<file path="src/rtl/alu_arbiter_pkg.sv">
// Shared CPU types for the ALU arbiter: ALU opcode, data word and arbiter FSM states.
package alu_arbiter_pkg;

    localparam int unsigned WORD_W = 32;

    typedef logic [WORD_W-1:0] word_t;

    typedef enum logic [3:0] {
        ALU_ADD = 4'd0,
        ALU_SUB = 4'd1,
        ALU_AND = 4'd2,
        ALU_OR  = 4'd3,
        ALU_XOR = 4'd4,
        ALU_SLT = 4'd5,
        ALU_SLL = 4'd6,
        ALU_SRL = 4'd7
    } aluop_t;

    typedef enum logic [1:0] {
        ARB_IDLE = 2'd0,
        ARB_EXEC = 2'd1,
        ARB_RESP = 2'd2
    } arb_state_t;

endpackage

</file>
<file path="src/rtl/alu_arbiter_rr_picker.sv">
// Combinational round-robin picker: first set request at or after ptr, wrapping at NREQ.
module alu_arbiter_rr_picker #(
    parameter int unsigned NREQ = 2,
    parameter int unsigned PW   = 1
) (
    input  logic [NREQ-1:0] req,
    input  logic [PW-1:0]   ptr,
    output logic [NREQ-1:0] grant,
    output logic [PW-1:0]   idx
);

    int unsigned j;
    logic        found;

    always_comb begin
        grant = '0;
        idx   = '0;
        found = 1'b0;
        j     = 0;
        for (int unsigned k = 0; k < NREQ; k++) begin
            // Modulo keeps the scan inside 0..NREQ-1 even for non-power-of-2 NREQ.
            j = (32'(ptr) + k) % NREQ;
            if (!found && req[j]) begin
                found    = 1'b1;
                grant[j] = 1'b1;
                idx      = j[PW-1:0];
            end
        end
    end

endmodule

</file>
<file path="src/rtl/alu_arbiter.sv">
// Round-robin arbiter sharing one external ALU: IDLE accepts, EXEC drives the ALU, RESP holds result.
module alu_arbiter
    import alu_arbiter_pkg::*;
#(
    parameter int unsigned NREQ = 2,
    parameter int unsigned WORD = 32
) (
    input  logic                CLK,
    input  logic                RST,
    input  logic [NREQ-1:0]     req_valid,
    input  logic [NREQ*4-1:0]   req_op,
    input  logic [NREQ*32-1:0]  req_a,
    input  logic [NREQ*32-1:0]  req_b,
    output logic [NREQ-1:0]     req_ready,
    output logic [NREQ-1:0]     rsp_valid,
    input  logic [NREQ-1:0]     rsp_ready,
    output logic [WORD-1:0]     rsp_result,
    output logic                rsp_zero,
    output logic                rsp_neg,
    output logic                rsp_ovf,
    output logic                busy,
    output logic [3:0]          alu_aluop,
    output logic [WORD-1:0]     alu_portA,
    output logic [WORD-1:0]     alu_portB,
    input  logic [WORD-1:0]     alu_result,
    input  logic                alu_zero,
    input  logic                alu_neg,
    input  logic                alu_ovf
);

    localparam int unsigned PW = (NREQ > 1) ? $clog2(NREQ) : 1;

    arb_state_t      state;
    logic [PW-1:0]   rr_ptr;
    logic [PW-1:0]   owner;
    aluop_t          op_q;
    word_t           a_q;
    word_t           b_q;

    logic [NREQ-1:0] grant;
    logic [PW-1:0]   win_idx;
    logic            accept;
    aluop_t          sel_op;
    word_t           sel_a;
    word_t           sel_b;
    logic [PW-1:0]   next_ptr;

    alu_arbiter_rr_picker #(
        .NREQ (NREQ),
        .PW   (PW)
    ) u_picker (
        .req   (req_valid),
        .ptr   (rr_ptr),
        .grant (grant),
        .idx   (win_idx)
    );

    assign req_ready = (state == ARB_IDLE) ? grant : '0;
    assign accept    = |(req_valid & req_ready);
    assign next_ptr  = (owner == PW'(NREQ - 1)) ? '0 : owner + PW'(1);

    always_comb begin
        sel_op = ALU_ADD;
        sel_a  = '0;
        sel_b  = '0;
        for (int unsigned i = 0; i < NREQ; i++) begin
            if (grant[i]) begin
                sel_op = aluop_t'(req_op[4*i +: 4]);
                sel_a  = req_a[32*i +: 32];
                sel_b  = req_b[32*i +: 32];
            end
        end
    end

    assign alu_aluop = op_q;
    assign alu_portA = a_q;
    assign alu_portB = b_q;

    always_ff @(posedge CLK or posedge RST) begin
        if (RST) begin
            state      <= ARB_IDLE;
            rr_ptr     <= '0;
            owner      <= '0;
            op_q       <= ALU_ADD;
            a_q        <= '0;
            b_q        <= '0;
            rsp_result <= '0;
            rsp_zero   <= 1'b0;
            rsp_neg    <= 1'b0;
            rsp_ovf    <= 1'b0;
            rsp_valid  <= '0;
            busy       <= 1'b0;
        end else begin
            unique case (state)
                ARB_IDLE: begin
                    if (accept) begin
                        owner <= win_idx;
                        op_q  <= sel_op;
                        a_q   <= sel_a;
                        b_q   <= sel_b;
                        busy  <= 1'b1;
                        state <= ARB_EXEC;
                    end
                end
                ARB_EXEC: begin
                    rsp_result <= alu_result;
                    rsp_zero   <= alu_zero;
                    rsp_neg    <= alu_neg;
                    rsp_ovf    <= alu_ovf;
                    rr_ptr     <= next_ptr;
                    rsp_valid  <= NREQ'(1) << owner;
                    state      <= ARB_RESP;
                end
                ARB_RESP: begin
                    // Only the owner's ready completes the handshake.
                    if (rsp_ready[owner]) begin
                        rsp_valid <= '0;
                        busy      <= 1'b0;
                        state     <= ARB_IDLE;
                    end
                end
                default: state <= ARB_IDLE;
            endcase
        end
    end

endmodule

</file>
<file path="config.mk">
export PLATFORM = ihp-sg13g2
export DESIGN_NAME = alu_arbiter
export DESIGN_NICKNAME = d
export VERILOG_FILES = /design/src/rtl/alu_arbiter_pkg.sv /design/src/rtl/alu_arbiter_rr_picker.sv /design/src/rtl/alu_arbiter.sv
export SDC_FILE = /design/constraint.sdc
export NUM_CORES = 1
export LEC_CHECK = 0
export ABC_AREA = 1
export CAP_MARGIN = 0
export CORE_MARGIN = 20
export CORE_UTILIZATION = 55
export CTS_CLUSTER_DIAMETER = 200
export DETAILED_ROUTE_END_ITERATION = 6
export DONT_BUFFER_PORTS = 1
export GPL_TIMING_DRIVEN = 0
export PLACE_DENSITY = 0.74
export SLEW_MARGIN = 40
export SYNTH_ARGS = -nofsm -noshare
export SYNTH_HDL_FRONTEND = slang
export SYNTH_SLANG_ARGS = --single-unit
</file>
<file path="constraint.sdc">
create_clock -name CLK -period 6.3 [get_ports CLK]
set_input_delay 1.26 -clock CLK [delete_from_list [all_inputs] [get_ports CLK]]
set_output_delay 1.26 -clock CLK [all_outputs]
set_load 0.02 [all_outputs]
</file>
# After elaboration in Yosys (flattened, before gate mapping)
# Cells that the tools add are included.
[word_totals]
reg_bits = 110
input_bits = 177
output_inout_bits = 108
wordCells = 68
[classes]
addsub = 2
n_lt_le_gt_ge = 5
eq_ne = 4
shifts = 1
mux = 30
n_bitwise = 2
reduce_logical = 12
[ops]
columns = ["op", "count"]
rows = [
  ["2-to-1 mux 32 bit", 4],
  ["2-to-1 mux 1 bit", 14],
  ["2-to-1 mux 2 bit", 5],
  ["2-to-1 mux 4 bit", 2],
  ["< comparator 1 x 2 -> 1 bit (second input constant)", 3],
  ["one-hot mux 2 bit (3 select lines)", 1],
  ["AND reduction 2 bit", 3],
  ["inequality test 2 bit (second input constant)", 2],
  ["one-hot mux 2 bit (2 select lines)", 1],
  ["nonzero test 2 bit", 2],
  ["logical AND 1 bit", 3],
  ["AND reduction 3 bit", 1],
  ["adder 1 bit (second input constant)", 2],
  ["AND 2 bit", 1],
  ["demux 1 bit (select 1 bit)", 2],
  ["equality test 2 x 1 -> 1 bit (second input constant)", 1],
  ["equality test 2 bit (second input constant)", 1],
  [">= comparator 1 bit (second input constant)", 2],
  ["logical NOT 2 bit", 1],
  ["bitwise OR 2 bit", 1],
  ["one-hot mux 1 bit (2 select lines)", 1],
  ["OR reduction 2 bit", 1],
  ["left shift 1 x 1 -> 2 bit (first input constant)", 1],
  ["logical NOT 1 bit", 1],
]

# Longest topological paths before layout
[logic_depth]
ltp_word = 12
mapped_depth = 10
depth_no_buf = 6

# Modules after synthesis
# Synthesis repeated with hierarchy kept, for this count alone.
[unflattened]
cells_unflattened = 425
hier_area_um2 = 8886.2
[by_module_without_submodules]
columns = ["mod", "n_inst", "cells_each", "area_per_inst_um2", "seq_area_each_um2"]
rows = [
  ["alu_arbiter", 1, 419, 8833.6, 5388.8],
  ["alu_arbiter_rr_picker", 1, 6, 52.6, 0.0],
]

# Worst setup path after synthesis
# OpenSTA, ideal clock, no wires.
[synth_timing]
kind = "input to output"
start = "in req_valid[1]"
end = "out req_ready[1]"
arrival_ps = 1788
required_time_ps = 5040
slack_ps = 3252
cell_stages = 6
n_path_buf = 2
cell_sequence = "inv_2 > a21oi_2 > nand3_1 > buf_2 > buf_1 > inv_1"
[synth_between]
elab_chain_len = 7
word_cells_on_any_way = 11
cone_classes = "8 x mux; 1 x bitwise; 2 x reduce/logical"
[synth_rtl]
columns = ["element", "line_no", "source"]
rows = [
  ["start: declaration", "alu_arbiter.sv:10", "input logic [NREQ-1:0] req_valid,"],
  ["2-to-1 mux 1 bit (implied by the code) (2 in series)", "alu_arbiter_rr_picker.sv:23", "if (!found && req[j]) begin"],
  ["2-to-1 mux 1 bit", "alu_arbiter_rr_picker.sv:23", ""],
  ["logical NOT 1 bit", "alu_arbiter_rr_picker.sv:23", ""],
  ["logical AND 1 bit", "alu_arbiter_rr_picker.sv:23", ""],
  ["2-to-1 mux 2 bit *", "alu_arbiter_rr_picker.sv:23", ""],
  ["2-to-1 mux 2 bit *", "alu_arbiter.sv:58", "assign req_ready = (state == ARB_IDLE) ? grant : '0;"],
  ["end: declaration", "alu_arbiter.sv:14", "output logic [NREQ-1:0] req_ready,"],
]
# Mark *: on every way between the ends. The rest lies on a longest branch, timed or not. The select of a mux whose other input is x is not followed.

# Final worst setup path
[layout_timing]
start = "in req_valid[0]"
end = "out req_ready[0]"
# Same word-level chain as after synthesis.

==> flow_summary.toml <==
[run_status]
status = "finished with violations"
violations = "fanout limit"

[clocking]
cts_hold_buf = 0
clkTransAtPathRegs_ns = 0.04
cts_tree = "done"
htree_num_levels = 4
clock_latency_ns = 0.33
max-clock-path-buffers = 2
cts_resized = 0
cts_root_buffer = "buf_4"
cts_buffers = 17
cts_setup_buffers = 0
clock_sinks = 110

[layout]
multiInputGateArea_mm2 = 0.00356
drive_gt1_share_pct = 7.19
areaGrowthSynthToFinish_pct = 8.36
antenna_cells = 0
design_area_mm2 = 0.0108
fill_cells = 864
seq_area_mm2 = 0.00539
fin_nets = 886

[setup_path]
cp_max_fo = 7
worst_ep_arrival_time_ns = 1.85
worst-setup-path-type = "in -> out"
cp-start-kind = "input port"
critPathRequiredTime_ns = 5.04
critPathLaunch = "req_valid[0]"
end_kind = "primary output"
r2r-start = "rr_ptr$_DFFE_PP0P_"

[sta]
setup_tns_ns = 0
slew_viol_final = 0
fin_crit_sh_pct = 49.4
fin_worst_skew_ns = 0.00500
relSlewSlack_pct = 90.2
setup_ws_ns = 3.19
whs_ns = 0.301
setup_viol = 0
rsz0062_at_grt = "false"
fin_crit_ns = 3.11
drv_fanout = 1
worst_pin_slew_ns = 0.246
clock.fmax_mhz = 322
hold_viol = 0

[yosys]
syn_nets = 808
syn-instance-count = 631
synthTopCellsByCount = "nand2_1, dfrbpq_1, inv_1, nand3_1, o21ai_1"
synth_xor_area_share_pct = 0
synthFlopType = "dfrbpq_1"
synthTopCellsByArea = "dfrbpq_1, nand2_1, nand3_1"
ys_ff_latch = 110
yosysWarnings = 1
synth.avg_cell_area_um2 = 15.7
synth_comb_area_leader = "simple AND/OR/NAND/NOR gates"
netlist_area_mm2 = 0.00994
synthMuxAreaShare_pct = 6.39
ys_seq_area_share_pct = 54.2
synth_top_area_share_pct = 54.2
synth.distinct_cells = 17
yosys.area_share.simple_pct = 22.7
synth-compound-area-share_pct = 6.78
yosysMostFrequentCell = "nand2_1"
yosys.area.top_type = "dfrbpq_1"

[global_route]
grt_pass1_wl_um = 34400
grt_use_total_pct = 10.2
overflow = 0
grt_pass1_vias = 4489
grt_max_degree = 17
antenna_found_initial = 0

[floorplanning]
die_h_um = 174
chipWidth_um = 174
io_pins = 285
tapCellCount = 0
fp-row-count = 34
core_area_mm2 = 0.0172
initial_core_util_pct = 57.7
die_area_mm2 = 0.0304

[detailed_routing]
ant_nets = 0
drc_errors = 0
route.metal3.wl_um = 10700
viasPerCell = 6.21
wl_metal4_um = 437
maxUsedRoutingLayer = "Metal5"
routed_wl_um = 24000
firstDrtPassIters = 4
num_vias = 4402
drtIter0Drc = 185
wl_metal2_um = 12900
wl_per_cell_um = 33.9

[power_and_ir_drop]
pwr-share-seq_pct = 64.3
pwr-share-clk_pct = 13.3
intPower_mw = 1.87
p_switching_mw = 0.801
ir_drop_v = 0.00589
netSwitchingFraction_pct = 30.0
p_comb_share_pct = 22.3
p_leak_nw = 465
powerDensity_mw_per_mm2 = 248

[min_path]
hp-start = "owner$_DFFE_PP0P_"
min_path_type = "reg -> reg"

[placement]
dpl-instance-area_mm2 = 0.0103
preCtsSetupSlack_ns = 3.18
place_congestion = 0.620
portBuffers = 0
post-dp-hpwl_um = 20000

[flow_run]
cap_violations = 0
## area by class of cell
| class | instances | share of cell area, % |
|---|---|---|
| Timing Repair Buffer | 59 | 3.98 |
| Multi-Input combinational cell | 399 | 33.1 |
| Clock buffer | 17 | 3.64 |
| Inverter | 79 | 4.11 |
| Sequential cell | 110 | 50.1 |
| Buffer | 43 | 5.06 |
| Clock inverter | 2 | 0.101 |
## stage by stage
step           total power, mW  instances  util, %
2_1_floorplan             2.11        631        -
3_3_place_gp              2.28        631     57.7
3_5_place_dp              2.33        685     60.0
4_1_cts                   2.69        704     62.3
5_1_grt                   2.79        709     62.6
6_report                  2.67        709     62.6
## layer usage
layer | track usage [%] | vias up
Metal1 | - | 2245
Metal3 | 16.3 | 84
Metal4 | 0 | 2
Metal2 | 25.7 | 2071
Metal5 | 0 | -
## flip-flops by register name, summed over array words and instances, names as in the netlist, 2 cells and up
register    count
rsp_result     32
rsp_valid       2
alu_portB      32
alu_aluop       4
alu_portA      32
state           2
## layout by cell type (no fill, tap or decap)
cell type / count
inv_1: 76
inv_2: 4
buf_1: 76
buf_8: 28
nand2_2: 1
a21oi_2: 2
nand3_1: 72
mux2_1: 35
nand2_1: 214
nand4_1: 1
nand2b_1: 1
dfrbpq_1: 110
inv_4: 1
nor2_1: 2
buf_2: 12
o21ai_1: 71
buf_4: 3
## kinds of logic (layout without fill, tap and decap cells)
| kind of cell | after synthesis | count (layout) |
|---|---|---|
| compound gates | 73 | 73 |
| buf+inv | 122 | 200 |
| flops | 110 | 110 |
| mux | 35 | 35 |
| simple gates | 291 | 291 |
## power groups by stage
| stage | sequential [mW] | clock [mW] | combinational [mW] |
|---|---|---|---|
| finish | 1.72 | 0.356 | 0.598 |
| CTS | 1.73 | 0.364 | 0.597 |
| global route | 1.75 | 0.385 | 0.661 |
| detailed placement | 1.74 | 0 | 0.596 |
| floorplan | 1.65 | 0 | 0.460 |
| global placement | 1.74 | 0 | 0.540 |
## final timing paths
path                                        endpoint  slack (ns)  cells past startpoint
max                                     req_ready[0]        3.19                      7
min                         rsp_valid[1]$_DFFE_PP0P_        0.30                      2
max reg2reg                 alu_portB[1]$_DFFE_PP0P_        5.00                     10
min reg2reg                 rsp_valid[1]$_DFFE_PP0P_        0.30                      2
max in group asynchronous  rsp_result[5]$_DFFE_PP0P_        4.22                      6
min in group asynchronous  rsp_result[9]$_DFFE_PP0P_        1.40                      3
## critical path: stages
cell	delay [ns]
inv_2	0.02
a21oi_2	0.07
buf_8	0.10
nand3_1	0.07
buf_4	0.12
buf_8	0.09
inv_1	0.12
Power figures use the tool's default switching activity.
